**src/rtl/sa_drain.sv**
```systemverilog
// sa_drain: drains the bottom row of a skewed systolic array.
//
// Each column of the array produces its partial sums one cycle later than the
// column to its left. This block delays every column so that all columns of a
// row line up, checks that the aligned valid bits agree, optionally applies a
// ReLU, and queues the aligned row in a small FIFO for a ready/valid consumer.
//
// Ports:
//   clk         single clock, rising edge
//   rst         asynchronous active-low reset
//   sync_reset  synchronous active-high clear (overrides push/pop)
//   act_en      1 = clamp negative column values to zero on write
//   col_in      COLS packed signed W-bit column results, column j at [j*W +: W]
//   col_valid   per-column valid, column j skewed j cycles after column 0
//   out_ready   consumer accepts out_data this cycle
//   out_data    FIFO head row (zero while the FIFO is empty)
//   out_valid   FIFO non-empty
//   count       FIFO occupancy, 0..DEPTH
//   overflow    sticky: an aligned row was dropped because the FIFO was full
//   skew_err    sticky: aligned valid bits were neither all 0 nor all 1
module sa_drain #(
    parameter int COLS  = 4,
    parameter int W     = 20,
    parameter int DEPTH = 4
) (
    input  logic                     clk,
    input  logic                     rst,
    input  logic                     sync_reset,
    input  logic                     act_en,
    input  logic [COLS*W-1:0]        col_in,
    input  logic [COLS-1:0]          col_valid,
    input  logic                     out_ready,
    output logic [COLS*W-1:0]        out_data,
    output logic                     out_valid,
    output logic [$clog2(DEPTH):0]   count,
    output logic                     overflow,
    output logic                     skew_err
);

    localparam int AW = (DEPTH > 1) ? $clog2(DEPTH) : 1;
    localparam int CW = $clog2(DEPTH) + 1;

    logic [W-1:0]    aligned_data [COLS];
    logic [COLS-1:0] aligned_vld;

    // Column j is delayed by COLS-1-j registers so that every column of a row
    // arrives together with the undelayed last column.
    for (genvar j = 0; j < COLS; j++) begin : g_col
        if (j == COLS - 1) begin : g_direct
            assign aligned_data[j] = col_in[j*W +: W];
            assign aligned_vld[j]  = col_valid[j];
        end else begin : g_dly
            localparam int L = COLS - 1 - j;

            logic [W-1:0] data_q [L];
            logic [W-1:0] data_d [L];
            logic [L-1:0] vld_q;
            logic [L-1:0] vld_d;

            always_comb begin
                for (int k = 0; k < L; k++) begin
                    data_d[k] = '0;
                end
                vld_d = '0;
                if (!sync_reset) begin
                    data_d[0] = col_in[j*W +: W];
                    vld_d[0]  = col_valid[j];
                    for (int k = 1; k < L; k++) begin
                        data_d[k] = data_q[k-1];
                        vld_d[k]  = vld_q[k-1];
                    end
                end
            end

            always_ff @(posedge clk or negedge rst) begin
                if (!rst) begin
                    for (int k = 0; k < L; k++) begin
                        data_q[k] <= '0;
                    end
                    vld_q <= '0;
                end else begin
                    for (int k = 0; k < L; k++) begin
                        data_q[k] <= data_d[k];
                    end
                    vld_q <= vld_d;
                end
            end

            assign aligned_data[j] = data_q[L-1];
            assign aligned_vld[j]  = vld_q[L-1];
        end
    end

    // Pointer increment that wraps at DEPTH regardless of pointer width.
    function automatic logic [AW-1:0] ptr_inc(input logic [AW-1:0] p);
        return (p == AW'(DEPTH - 1)) ? '0 : p + 1'b1;
    endfunction

    logic [COLS*W-1:0] mem_q [DEPTH];
    logic [COLS*W-1:0] mem_d [DEPTH];
    logic [AW-1:0]     wr_ptr_q, wr_ptr_d;
    logic [AW-1:0]     rd_ptr_q, rd_ptr_d;
    logic [CW-1:0]     count_q, count_d;
    logic              overflow_q, overflow_d;
    logic              skew_err_q, skew_err_d;

    logic [COLS*W-1:0] write_row;
    logic              row_all;
    logic              row_any;
    logic              full;
    logic              pop;
    logic              push;

    // ReLU on the aligned row: a set sign bit becomes zero, everything else
    // passes through at full width.
    always_comb begin
        write_row = '0;
        for (int j = 0; j < COLS; j++) begin
            if (act_en && aligned_data[j][W-1]) begin
                write_row[j*W +: W] = '0;
            end else begin
                write_row[j*W +: W] = aligned_data[j];
            end
        end
    end

    // A pop frees a slot on the same edge, so a full FIFO still accepts a row
    // when the consumer is draining it.
    always_comb begin
        row_all    = &aligned_vld;
        row_any    = |aligned_vld;
        full       = (count_q == CW'(DEPTH));
        pop        = (count_q != '0) && out_ready;
        push       = row_all && (!full || pop);

        mem_d      = mem_q;
        wr_ptr_d   = wr_ptr_q;
        rd_ptr_d   = rd_ptr_q;
        count_d    = count_q;
        overflow_d = overflow_q;
        skew_err_d = skew_err_q;

        if (sync_reset) begin
            for (int i = 0; i < DEPTH; i++) begin
                mem_d[i] = '0;
            end
            wr_ptr_d   = '0;
            rd_ptr_d   = '0;
            count_d    = '0;
            overflow_d = 1'b0;
            skew_err_d = 1'b0;
        end else begin
            if (push) begin
                mem_d[wr_ptr_q] = write_row;
                wr_ptr_d        = ptr_inc(wr_ptr_q);
            end
            if (pop) begin
                rd_ptr_d = ptr_inc(rd_ptr_q);
            end
            count_d = count_q + CW'(push) - CW'(pop);
            if (row_all && full && !pop) begin
                overflow_d = 1'b1;
            end
            if (row_any && !row_all) begin
                skew_err_d = 1'b1;
            end
        end
    end

    always_ff @(posedge clk or negedge rst) begin
        if (!rst) begin
            for (int i = 0; i < DEPTH; i++) begin
                mem_q[i] <= '0;
            end
            wr_ptr_q   <= '0;
            rd_ptr_q   <= '0;
            count_q    <= '0;
            overflow_q <= 1'b0;
            skew_err_q <= 1'b0;
        end else begin
            for (int i = 0; i < DEPTH; i++) begin
                mem_q[i] <= mem_d[i];
            end
            wr_ptr_q   <= wr_ptr_d;
            rd_ptr_q   <= rd_ptr_d;
            count_q    <= count_d;
            overflow_q <= overflow_d;
            skew_err_q <= skew_err_d;
        end
    end

    // The head row is gated so stale entries never show while empty.
    assign out_valid = (count_q != '0);
    assign out_data  = out_valid ? mem_q[rd_ptr_q] : '0;
    assign count     = count_q;
    assign overflow  = overflow_q;
    assign skew_err  = skew_err_q;

endmodule

```
**config.mk**
```make
export PLATFORM = ihp-sg13g2
export DESIGN_NAME = sa_drain
export DESIGN_NICKNAME = d
export VERILOG_FILES = /design/src/rtl/sa_drain.sv
export SDC_FILE = /design/constraint.sdc
export NUM_CORES = 1
export LEC_CHECK = 0
export ABC_AREA = 1
export CORE_MARGIN = 30
export CORE_UTILIZATION = 57
export CTS_BUF_LIST = sg13g2_buf_8
export CTS_CLUSTER_SIZE = 4
export DETAILED_ROUTE_END_ITERATION = 6
export DONT_BUFFER_PORTS = 1
export GPL_TIMING_DRIVEN = 0
export PLACE_DENSITY = 0.83
export SLEW_MARGIN = 10
export SYNTH_ARGS = -nofsm -noshare
export SYNTH_HDL_FRONTEND = slang
export SYNTH_SLANG_ARGS = --single-unit
export TNS_END_PERCENT = 5
```
**constraint.sdc**
```tcl
create_clock -name clk -period 1.08 [get_ports clk]
set_clock_uncertainty 0.05 [all_clocks]
set_input_delay 0.108 -clock clk [delete_from_list [all_inputs] [get_ports clk]]
set_output_delay 0.108 -clock clk [all_outputs]
set_load 0.02 [all_outputs]
```
Word level (Yosys, flattened, before mapping)
Index checks and enable logic that the tools add are counted. Widths: inputs -> output; s select.

Bits in registers: 455. Bits of input ports: 89. Output and inout bits: 86.

Add/sub/neg operators: 4. Order comparisons: 3. Equality and inequality tests: 3. Mux-type cells: 30. Bitwise gates (word level): 2. Reduce and logical (&&, ||, !) cells: 21.

Operators with widths (count): $mux 320 (2); $bwmux 320 (1); $mux 80 (4); $bmux 80 s2 (1); $demux 80 s2 (1); $mux 20 (5); $mux 60 (1); $mux 40 (1); $mux 2 (7); $logic_and 1x1->1 (10); $reduce_bool 2->1 (4); $ge 3x3->1 const B (2); $mux 3 (2); $not 2->3 (2); $mux 1 (5); $add 2x1->2 const B (2); $eq 2x2->1 const B (2); $reduce_and 4->1 (1); $reduce_or 4->1 (1); $add 3x1->3 (1); $eq 3x3->1 const B (1); $logic_not 1->1 (3); $lt 3x1->1 const B (1); $reduce_bool 3->1 (1); other kinds (2) (2).

Logic depth before layout (Yosys ltp)
Gate-level depths: netlist (run 1).

Depth in word-level cells: 8. Mapped depth: 12.

Worst setup path after synthesis (run 1)
No wires, ideal clock.

Path kind: register to register. From: register count_q[1], in the netlist count[1]. To: register mem_q[78] in the netlist's numbering. Data arrival time: 1.025 ns. Slack: -0.123 ns. Cell stages (with the launch flop): 11. Path buffers: 2. Clock period less this slack: 1.203 ns. Cells stage by stage: dfrbpq_1 > nor2_1 > nand2_1 > nand2_2 > nor2_2 > nand2_2 > nor2_2 > inv_4 > buf_8 > buf_8 > o21ai_1.

Cells in the longest elaborated chain, start to end: 5. Elaborated cells between the ends (all ways): 7. Classes of those cells: 1 x eq/ne; 6 x reduce/logical.

Ends and longest elaborated chain: start: declaration (RTL line 103) `logic [CW-1:0] count_q, count_d;`; start signal: assignment (RTL line 186) `count_q <= count_d;`; $eq 3x3->1 or $reduce_bool 3->1 (tied branches) (RTL line 132, 133); $logic_not 1->1 or $logic_and 1x1->1 (tied branches) (RTL line 134, 133); $logic_or 1x1->1 * (RTL line 134) `push = row_all && (!full || pop);`; $logic_and 1x1->1 * (RTL line 134); $reduce_bool 2->1 (no line) *; end signal: indexed assignment (RTL line 182) `mem_q[i] <= mem_d[i];`; end: declaration (RTL line 99) `logic [COLS*W-1:0] mem_q [DEPTH];`.

Mark *: on every way between the ends. The rest lies on a longest branch, timed or not. A chain may end at the register's enable or synchronous reset.

Worst setup path after layout (run 1)
From: register rd_ptr_q[0]. To: output out_data[58].

Cells in the longest elaborated chain, start to end: 5.

Ends and longest elaborated chain: start: declaration (RTL line 102) `logic [AW-1:0] rd_ptr_q, rd_ptr_d;`; start signal: assignment (RTL line 185) `rd_ptr_q <= rd_ptr_d;`; $not 2->3 (implied by the code) (RTL line 194) `assign out_data = out_valid ? mem_q[rd_ptr_q] : '0;`; $bmux 80 s2 (RTL line 194); $mux 80 (implied by the code) (2 in series) (RTL line 194); $mux 80 (RTL line 194); end: declaration (RTL line 33) `output logic [COLS*W-1:0] out_data,`.

Every way passes these cells. The select of a mux whose other input is x is not followed.

==> impl_metrics.csv, run 1 <==
group,metric,value,unit
place,portBuffers,0,
detailed_routing,wl_metal3,43300,µm
logic_synthesis,synth_xor_xnor_area_share,0.000802,
die,taps,0,
die,die_w,312,µm
place,place_area,0.0374,mm²
worst_setup_path,r2r_slack,-0.54,ns
logic_synthesis,synth_cell_types,25,
worst_setup_path,r2r-start,"g_col[0].g_dly.vld_q[2]",
logic_synthesis,syn_nets,2215,
timing,worst_slew_pin_slew,0.775,ns
logic_synthesis,synth_mux_area_frac,0,
clocking,clockBufferDepth,4,
detailed_routing,viasPerCell,7.52,
clocking,cts_hold_buffers,88,
logic_synthesis,synth_comb_area_leader,"compound AO/OA/AOI/OAI gates",
worst_setup_path,timing.critical_path.mode_cell,"buf_16",
timing,setup_viol,405,
die,start_util,0.577,
detailed_routing,post_drt_wl_per_cell,41.3,µm
timing,finalHoldViolations,27,
global_route,use_metal2,0.311,
global_route,grt_pass1_vias,18000,
power,power,51.9,mW
global_route,busiest_layer,"Metal2",
global_route,antenna_found_initial,0,
detailed_routing,first_pass_iters,7,
detailed_routing,finalWirelength,107000,µm
worst_setup_path,cp.arrival,1.54,ns
logic_synthesis,ys_warn_count,1,
timing,relSlewSlack,0.691,
logic_synthesis,syn_area_per_cell,17.0,µm²
detailed_routing,vias,19400,
die,core,0.0627,mm²
run,cap_violations,0,
die,row_count,66,
clocking,clkSlewWorstSetupHoldPaths,0.03,ns
timing,fin_crit,1.70,ns
logic_synthesis,seq_area_frac_synth,0.616,
detailed_routing,drc,0,
outcome,violations,"hold timing, fanout limit, setup timing",
detailed_routing,drt_iter0_drc,2318,
worst_setup_path,path_class,"flip-flop to output port",
place,dp_hpwl,62800,µm
clocking,cts_sinks,455,
logic_synthesis,synth_compound_area_frac,0.185,
worst_setup_path,start_kind,"flip-flop",
clocking,numCtsBuffers,163,
logic_synthesis,syn_area,0.0362,mm²
global_route,use_metal4,0.0238,
place,gp_congestion,0.540,
timing,rsz0062_at_grt,"true",
clocking,tritoncts,"done",
die,design.die.area,0.0973,mm²
logic_synthesis,synth-seq-cells,455,
die,die_h,312,µm
worst_setup_path,reg2reg_to,"mem_q[48]",
cells_and_area,layout_commonest_cell,"o21ai_1",
cells_and_area,final_nets,2654,
global_route,grt_max_degree,456,
worst_setup_path,r2r_cells,10,
detailed_routing,drt-metal2-wl,47900,µm
logic_synthesis,yosys.area_share.simple,0.130,
timing,drv_slew,0,
worst_setup_path,worstPathRequired,0.92,ns
cells_and_area,drive_above_1_share,0.238,
clocking,cts_root_buffer,"buf_8",
die,io_pins,175,
detailed_routing,wl_metal4,14600,µm
cells_and_area,layout_common_cells,"o21ai_1, dfrbpq_1, nand2_1",
worst_setup_path,crit_fanout,8,
worst_setup_path,crit_path_max_incr_delay,0.20,ns
clocking,clkLatencyLatePin,0.40,ns
power,leakagePower,1460,nW
power,irDropWorstVdd,0.0509,V
timing,layout_setup_ws,-0.621,ns
power,power_density,1090,mW/mm²
cells_and_area,antennaDiodeCount,0,
timing,post-route-period-util,1.57,
timing,drv_fanout,1,
timing,fmax,0.588,GHz
cells_and_area,stdcell_area,0.0476,mm²
cells_and_area,area_growth_syn_to_layout,31.6,%
clocking,h-tree-depth,5,
global_route,grt_pass1_wl,144000,µm
outcome,status,"finished with violations",
timing,whs,-0.125,ns
worst_setup_path,path_cells,"buf_8, inv_16, buf_16, buf_16, buf_16, buf_16, a21oi_2, o21ai_1, a21oi_2",
global_route,grt_usage,0.128,
logic_synthesis,syn_inst,2126,
global_route,grt-ovfl-total,0,
detailed_routing,antenna_left,0,
global_route,gr-usage-metal3,0.191,
worst_setup_path,crit_path_end_kind,"output port",
worst_setup_path,crit_slowest_cell,"dfrbpq_2",
min_path,worst_hold_path_type,"input port to async pin",
[synth_stat cells]
cell      number  area share
inv_1        196       0.029
o21ai_1      483        0.12
nand3b_1       1     0.00035
buf_4          2     0.00080
buf_1        114       0.023
nor2b_1      129       0.032
nand2b_1       1     0.00025
buf_8          4      0.0026
dfrbpq_1     455        0.62
buf_2         50       0.013
nand4_1       58       0.017
a21o_1        22      0.0077
nor2_2         3     0.00090
or2_1          1     0.00025
nand2_1      333       0.067
xnor2_1        2     0.00080
nand3_1       25      0.0063
nor3_1         6      0.0015
inv_2          1     0.00020
and2_1         1     0.00025
nand2_2        4      0.0012
inv_4          1     0.00030
a21oi_1      223       0.056
nor2_1        10      0.0020
nor4_1         1     0.00030
[cell families (layout without fill, tap and decap cells)]
family                 after synthesis  in the layout
AO/OA/AOI/OAI                      728            728
XOR/XNOR                             2              2
AND/OR/NAND/NOR                    573            573
flip-flops                         455            455
buffers and inverters              368            824
[layer usage]
layer   up-vias  part of all wire
Metal1     8354                 -
Metal3     1805              0.41
Metal4       68              0.14
Metal2     9201              0.45
Metal5        -            0.0076
[worst max path at each step]
stage | startpoint | to | slack [ns] | depth (start not counted)
detailed placement | rd_ptr_q[0] | out_data[21] | -1.10 | 10
CTS | rd_ptr_q[0] | out_data[58] | -0.58 | 10
floorplan | g_col[0].g_dly.vld_q[2] | mem_q[78] | -0.07 | 10
global route | rd_ptr_q[0] | out_data[58] | -0.71 | 9
global placement | rd_ptr_q[0] | out_data[21] | -0.67 | 7
finish | rd_ptr_q[0] | out_data[58] | -0.62 | 9
[per-stage QoR]
step / std cells / setup TNS, ns / worst slack, ns / util
floorplan: 2126 / -7.15 / -0.0734 / -
global placement: 2126 / -174.76 / -0.666 / 0.578
detailed placement: 2287 / -289.03 / -1.10 / 0.597
CTS: 2565 / -134.13 / -0.580 / 0.738
global route: 2582 / -210.81 / -0.708 / 0.759
finish: 2582 / -154.17 / -0.621 / 0.759
[area by class of cell]
type	instances	area [µm²]
Sequential cell	455	22300
Fill cell	2105	15100
Multi-Input combinational cell	1303	12200
Timing Repair Buffer	278	5160
Clock buffer	177	4170
Buffer	166	2610
Inverter	198	1140
Clock inverter	5	27.2
[what timing repair did]
action                     in CTS  in global routing
resized for setup             559                144
setup endpoints to repair     417                697
gates cloned                    0                  0
pin swaps                      90                 53
setup buffers                  11                 17
hold endpoints to repair      162                  1
[critical path: cells and delay by family, from the launching register on]
kind	cells	cell delay, ns
AOI/OAI and AO/OA	3	0.48
buffers and inverters	6	0.44
DFF	1	0.20
[flip-flops by register name, summed over array words and instances (netlist names)]
name,flops
wr_ptr_q,2
aligned_data,40
g_col.g_dly.vld_q,6
overflow,1
rd_ptr_q,2
mem_q,320
g_col.g_dly.data_q,80
count,3
skew_err,1
[power breakdown]
part	switching (mW)	internal [mW]
Combinational	5.70	4.58
Sequential	0.171	23.3
Clock	6.15	12.0
Total	12.0	39.9
Note: power is estimated with default switching activity, not from simulation.
==> inputs of run 2 (changes only) <==
--- a/config.mk
+++ b/config.mk
@@ -5,7 +5,7 @@
 export SDC_FILE = /design/constraint.sdc
 export NUM_CORES = 1
 export LEC_CHECK = 0
-export ABC_AREA = 1
+export ABC_AREA = 0
 export CORE_MARGIN = 30
 export CORE_UTILIZATION = 57
 export CTS_BUF_LIST = sg13g2_buf_8
@@ -13,7 +13,8 @@
 export DETAILED_ROUTE_END_ITERATION = 6
 export DONT_BUFFER_PORTS = 1
 export GPL_TIMING_DRIVEN = 0
-export PLACE_DENSITY = 0.83
+export PLACE_DENSITY = 0.82
+export RECOVER_POWER = 50
 export SLEW_MARGIN = 10
 export SYNTH_ARGS = -nofsm -noshare
 export SYNTH_HDL_FRONTEND = slang
==> impl_metrics.csv, run 2 <==
group,metric,value,unit
place,place_area,0.0412,mm²
place,gp_congestion,0.520,
global_route,grt-ovfl-total,0,
logic_synthesis,synth_cell_types,32,
clocking,clockBufferDepth,4,
logic_synthesis,yosysMostFrequentCell,"dfrbpq_1",
logic_synthesis,ys_warn_count,1,
logic_synthesis,ys_top_cells_by_count,"dfrbpq_1, nor2b_1, o21ai_1",
min_path,worst_hold_path_type,"input port to async pin",
worst_setup_path,cp.arrival,1.42,ns
worst_setup_path,start_kind,"flip-flop",
cells_and_area,area_growth_syn_to_layout,25.5,%
detailed_routing,vias,17600,
outcome,violations,"hold timing, fanout limit, setup timing",
clocking,clkLatencyLatePin,0.41,ns
global_route,grt_usage,0.122,
die,die_w,324,µm
die,die_h,324,µm
detailed_routing,post_drt_wl_per_cell,43.9,µm
die,start_util,0.578,
die,taps,0,
global_route,grt_pass1_vias,17500,
run,cap_violations,0,
cells_and_area,drive_above_1_share,0.236,
timing,worst_slew_pin_slew,0.710,ns
worst_setup_path,cp-startpoint,"count[2]",
logic_synthesis,synth_top_flop_cell,"dfrbpq_1",
cells_and_area,antennaDiodeCount,0,
worst_setup_path,r2r_slack,-0.46,ns
detailed_routing,finalWirelength,103000,µm
die,design.die.area,0.105,mm²
logic_synthesis,synth-seq-cells,455,
logic_synthesis,synthTopCellsByArea,"dfrbpq_1, nor2b_1, mux4_1",
logic_synthesis,syn_inst,1901,
clocking,tritoncts,"done",
worst_setup_path,worstPathRequired,0.92,ns
timing,whs,-0.202,ns
timing,layout_setup_ws,-0.496,ns
timing,setup_viol,486,
timing,finalHoldViolations,60,
power,power_density,846,mW/mm²
detailed_routing,drc,0,
clocking,numCtsBuffers,163,
cells_and_area,fillCellCount,2471,
cells_and_area,final_nets,2421,
timing,drv_slew,0,
logic_synthesis,netlist.area_leader.share,0.561,
logic_synthesis,syn_nets,1990,
worst_setup_path,path_class,"flip-flop to output port",
cells_and_area,stdcell_area,0.0499,mm²
power,irDropWorstVdd,0.0183,V
outcome,status,"finished with violations",
detailed_routing,drt_iter0_drc,1634,
global_route,grt_pass1_wl,148000,µm
detailed_routing,viasPerCell,7.49,
timing,fmax,0.634,GHz
timing,drv_fanout,5,
timing,post-route-period-util,1.46,
global_route,grt_max_degree,456,
cells_and_area,layout_commonest_cell,"dfrbpq_1",
place,post-place-cells,2061,
place,place_ws,-0.862,ns
clocking,cts_sinks,455,
clocking,cts_root_buffer,"buf_8",
logic_synthesis,syn_area,0.0398,mm²
die,io_pins,175,
logic_synthesis,synth.largest_area_cell,"dfrbpq_1",
worst_setup_path,crit_fanout,8,
clocking,h-tree-depth,5,
worst_setup_path,r2r_cells,12,
worst_setup_path,reg2reg_to,"mem_q[236]",
cells_and_area,top_register,"mem_q",
place,portBuffers,0,
detailed_routing,first_pass_iters,5,
cells_and_area,largest_reg_flops,320,
power,power,42.2,mW
worst_setup_path,crit_path_end_kind,"output port",
global_route,antenna_found_initial,0,
worst_setup_path,r2r-start,"count[2]",
detailed_routing,antenna_left,0,
logic_synthesis,seq_area_frac_synth,0.561,
cells_and_area,seq_area,0.0223,mm²
logic_synthesis,syn_area_per_cell,20.9,µm²
timing,fin_crit,1.58,ns
timing,rsz0062_at_grt,"true",
power,leakagePower,1700,nW
place,dp_hpwl,66100,µm
die,core,0.0687,mm²
timing,relSlewSlack,0.717,
cells_and_area,fin_cells,2348,
die,row_count,69,
cells_and_area,post-route-util,0.726,
cells_and_area,layout_common_cells,"dfrbpq_1, nor2b_1, buf_8",
cells_and_area,multi_input_area,0.0155,mm²
clocking,clkSlewWorstSetupHoldPaths,0.02,ns
## run 2: changes by cell type after synthesis, moves of 40 or more
cell	change
buf_1	-42
a21oi_1	-188
and2_1	+81
nor2b_1	+211
mux2_1	+131
o21ai_1	-291
nor2_1	+80
inv_1	-194
nand2_1	-249
buf_4	+40
mux4_1	+80
a21o_1	+60
nor3_1	+75
## run 2: cell families (layout without fill, tap and decap cells)
logic type | after synthesis | in the layout | share of synthesized area
buffers and inverters | 191 | 638 | 0.0621
multiplexers | 211 | 211 | 0.136
XOR/XNOR | 3 | 3 | 0.00110
AND/OR/NAND/NOR | 729 | 729 | 0.161
flip-flops | 455 | 455 | 0.561
AO/OA/AOI/OAI | 312 | 312 | 0.0791
## run 2: layout make-up
cell class / count / area share
buffer: 187 / 0.0623
sequential: 455 / 0.447
clock buffer: 177 / 0.0837
multi-input combinational: 1255 / 0.310
clock inverter: 4 / 0.000436
inverter: 2 / 0.000218
timing repair buffer: 268 / 0.0969
## run 2: repair_timing
item | in CTS | in global routing
resized for setup | 441 | 32
endpoints found under the hold margin | 151 | 21
setup buffers | 7 | 4
pin swaps | 63 | 9
hold buffers | 91 | 4
cloned | 0 | 1
setup endpoints to repair | 485 | 769
## run 2: critical path: stages (launching register included)
cell      delay [ns]
dfrbpq_2        0.23
buf_8           0.10
or3_1           0.18
buf_8           0.10
buf_16          0.09
buf_4           0.10
buf_8           0.09
and2_2          0.12
## run 2: through the flow
step / TNS [ns] / hold slack (ns)
floorplan: -11.42 / 0.148
global placement: -131.42 / 0.149
detailed placement: -332.73 / 0.150
CTS: -115.48 / 0.000150
global route: -184.92 / -0.0787
finish: -149.00 / -0.202
## run 2: how the worst max path moves through the flow
stage | depth (start not counted) | to
after floorplan | 8 | mem_q[101]
after global placement | 6 | out_data[64]
after detailed placement | 10 | mem_q[77]
after CTS | 7 | out_data[56]
after global routing | 7 | out_data[45]
final | 7 | out_data[56]
## run 2: where the power goes
part | switching (mW) | internal, mW
clock network | 5.92 | 12.0
registers | 0.0534 | 23.0
logic | 0.731 | 0.472
total | 6.71 | 35.5
## run 2: metal layers
layer,track usage,share of wire,vias up,wire length (µm)
Metal1,-,-,7886,-
Metal5,0,0.0019,-,195
Metal3,0.177,0.41,1009,42300
Metal4,0.0133,0.082,28,8450
Metal2,0.314,0.51,8665,52100
==> inputs of run 3 (changes only) <==
--- a/config.mk
+++ b/config.mk
@@ -6,14 +6,14 @@
 export NUM_CORES = 1
 export LEC_CHECK = 0
 export ABC_AREA = 0
-export CORE_MARGIN = 30
-export CORE_UTILIZATION = 57
+export CORE_MARGIN = 20
+export CORE_UTILIZATION = 25
 export CTS_BUF_LIST = sg13g2_buf_8
-export CTS_CLUSTER_SIZE = 4
+export CTS_CLUSTER_SIZE = 5
 export DETAILED_ROUTE_END_ITERATION = 6
 export DONT_BUFFER_PORTS = 1
 export GPL_TIMING_DRIVEN = 0
-export PLACE_DENSITY = 0.82
+export PLACE_DENSITY = 0.43
 export RECOVER_POWER = 50
 export SLEW_MARGIN = 10
 export SYNTH_ARGS = -nofsm -noshare
==> impl_metrics.csv, run 3 (same netlist as run 2, synthesis figures left out) <==
group,metric,value,unit
timing,setup_viol,611,
timing,relSlewSlack,0.852,
die,core,0.157,mm²
timing,finalHoldViolations,0,
timing,fin_crit,1.60,ns
detailed_routing,drc,0,
clocking,clockBufferDepth,3,
global_route,antenna_found_initial,1,
power,power.internal,31.2,mW
cells_and_area,largest_reg_flops,320,
timing,post-route-period-util,1.48,
outcome,status,"finished with violations",
cells_and_area,area_growth_syn_to_layout,24.7,%
timing,worst_slew_pin_slew,0.371,ns
clocking,clkSlewWorstSetupHoldPaths,0.03,ns
worst_setup_path,start_kind,"flip-flop",
power,leakagePower,7050,nW
detailed_routing,vias,16000,
detailed_routing,antenna_left,0,
place,gp_congestion,0.488,
timing,rsz0062_at_grt,"true",
detailed_routing,viasPerCell,6.78,
worst_setup_path,cp_top_family,"buffers and inverters",
timing,drv_slew,0,
worst_setup_path,crit_path_max_incr_delay,0.24,ns
die,start_util,0.254,
power,power_density,751,mW/mm²
power,p_comb_frac,0.035,
outcome,violations,"fanout limit, setup timing",
detailed_routing,wl_metal3,52500,µm
worst_setup_path,crit_fanout,8,
cells_and_area,final_nets,2439,
power,switching_share,0.162,
cells_and_area,layout_common_cells,"dfrbpq_1, nor2b_1, buf_1",
worst_setup_path,timing.critical_path.mode_cell,"buf_8",
die,die_w,439,µm
timing,layout_setup_ws,-0.517,ns
worst_setup_path,path_cells,"buf_8, or3_1, buf_8, buf_16, buf_8, buf_16, and2_2",
global_route,grt_max_degree,456,
global_route,grt_usage,0.0723,
cells_and_area,drive_above_1_share,0.222,
timing,fmax,0.626,GHz
clocking,cts_root_buffer,"buf_8",
place,dp_hpwl,77100,µm
timing,drv_fanout,1,
die,io_pins,175,
power,seqPwrFrac,0.620,
clocking,tritoncts,"done",
global_route,grt-ovfl-total,0,
detailed_routing,first_pass_iters,4,
clocking,h-tree-depth,4,
power,clkPwrFrac,0.345,
die,taps,0,
timing,whs,0.0672,ns
run,cap_violations,0,
cells_and_area,layout_commonest_cell,"dfrbpq_1",
place,place_ws,-1.17,ns
clocking,clkLatencyLatePin,0.39,ns
detailed_routing,finalWirelength,112000,µm
detailed_routing,wl_metal4,2010,µm
die,row_count,104,
die,design.die.area,0.193,mm²
global_route,grt_pass1_vias,17300,
worst_setup_path,worstPathRequired,0.92,ns
detailed_routing,post_drt_wl_per_cell,47.3,µm
global_route,grt_pass1_wl,152000,µm
worst_setup_path,crit_buf_inv,5,
worst_setup_path,crit_path_end_kind,"output port",
clocking,cts_sinks,455,
min_path,worst_hold_path_type,"input port to flip-flop",
worst_setup_path,cp.arrival,1.44,ns
worst_setup_path,crit_slowest_cell,"dfrbpq_2",
die,die_h,439,µm
worst_setup_path,path_class,"flip-flop to output port",
cells_and_area,top_register,"mem_q",
detailed_routing,drt_iter0_drc,798,
power,irDropWorstVdd,0.0176,V
power,p_sw,6.03,mW
detailed_routing,drt-metal2-wl,57400,µm
clocking,numCtsBuffers,108,
place,portBuffers,0,
## run 3: cell type report
| cell class | instances | area [µm²] |
|---|---|---|
| Clock inverter | 10 | 54.4 |
| Inverter | 2 | 10.9 |
| Timing Repair Buffer | 341 | 5560 |
| Fill cell | 10100 | 107000 |
| Buffer | 187 | 3310 |
| Multi-Input combinational cell | 1255 | 15700 |
| Sequential cell | 455 | 22300 |
| Antenna cell | 1 | 5.44 |
| Clock buffer | 113 | 2670 |
## run 3: worst reg2reg max path, stage delays in order (launching register included)
cell      delay [ns]
dfrbpq_1        0.17
buf_4           0.09
buf_4           0.11
nand3b_1        0.11
buf_4           0.16
buf_1           0.17
buf_2           0.21
nor3_2          0.13
a21o_1          0.09
## run 3: worst paths after layout
path                       slack, ns  cells after the start                     from                         to
max in group asynchronous      -0.22                      6                      rst                  mem_q[97]
max                            -0.52                      7                 count[1]               out_data[63]
max reg2reg                    -0.32                      8              wr_ptr_q[0]                  mem_q[75]
min in group asynchronous       0.34                      3                      rst  g_col[0].g_dly.data_q[45]
min reg2reg                     0.21                      1  g_col[1].g_dly.vld_q[0]    g_col[1].g_dly.vld_q[1]
min                             0.07                      4               col_in[79]                 mem_q[227]
## run 3: what timing repair did
action	in CTS	in global routing
hold buffers	88	3
endpoints found under the hold margin	150	3
setup buffers	6	4
gates resized for setup	495	63
setup endpoints to repair	928	473
pin swaps	47	36
## run 3: layer usage
metal   track usage  part of all wire  up-vias
Metal5            0           0.00019        -
Metal4     0.000934             0.018        4
Metal3        0.122              0.47      263
Metal2        0.171              0.51     7837
Metal1            -                 -     7934
## run 3: stage by stage
step	util	power, mW	instance area [µm²]	std cells	TNS, ns
after global routing	0.317	38.2	49600	2363	-194.38
after floorplan	-	23.7	40000	1901	-11.42
after global placement	0.255	24.0	40000	1901	-422.93
after detailed placement	0.263	24.3	41200	2060	-756.05
final	0.317	37.2	49600	2364	-137.58
after CTS	0.310	37.3	48500	2275	-170.16
## run 3: power groups by stage
stage	Clock (mW)	Sequential, mW	Combinational (mW)
after floorplan	0	23.2	0.413
after global placement	0	23.4	0.654
after detailed placement	0	23.4	0.958
after CTS	12.9	23.1	1.23
after global routing	13.7	23.1	1.44
final	12.9	23.1	1.31
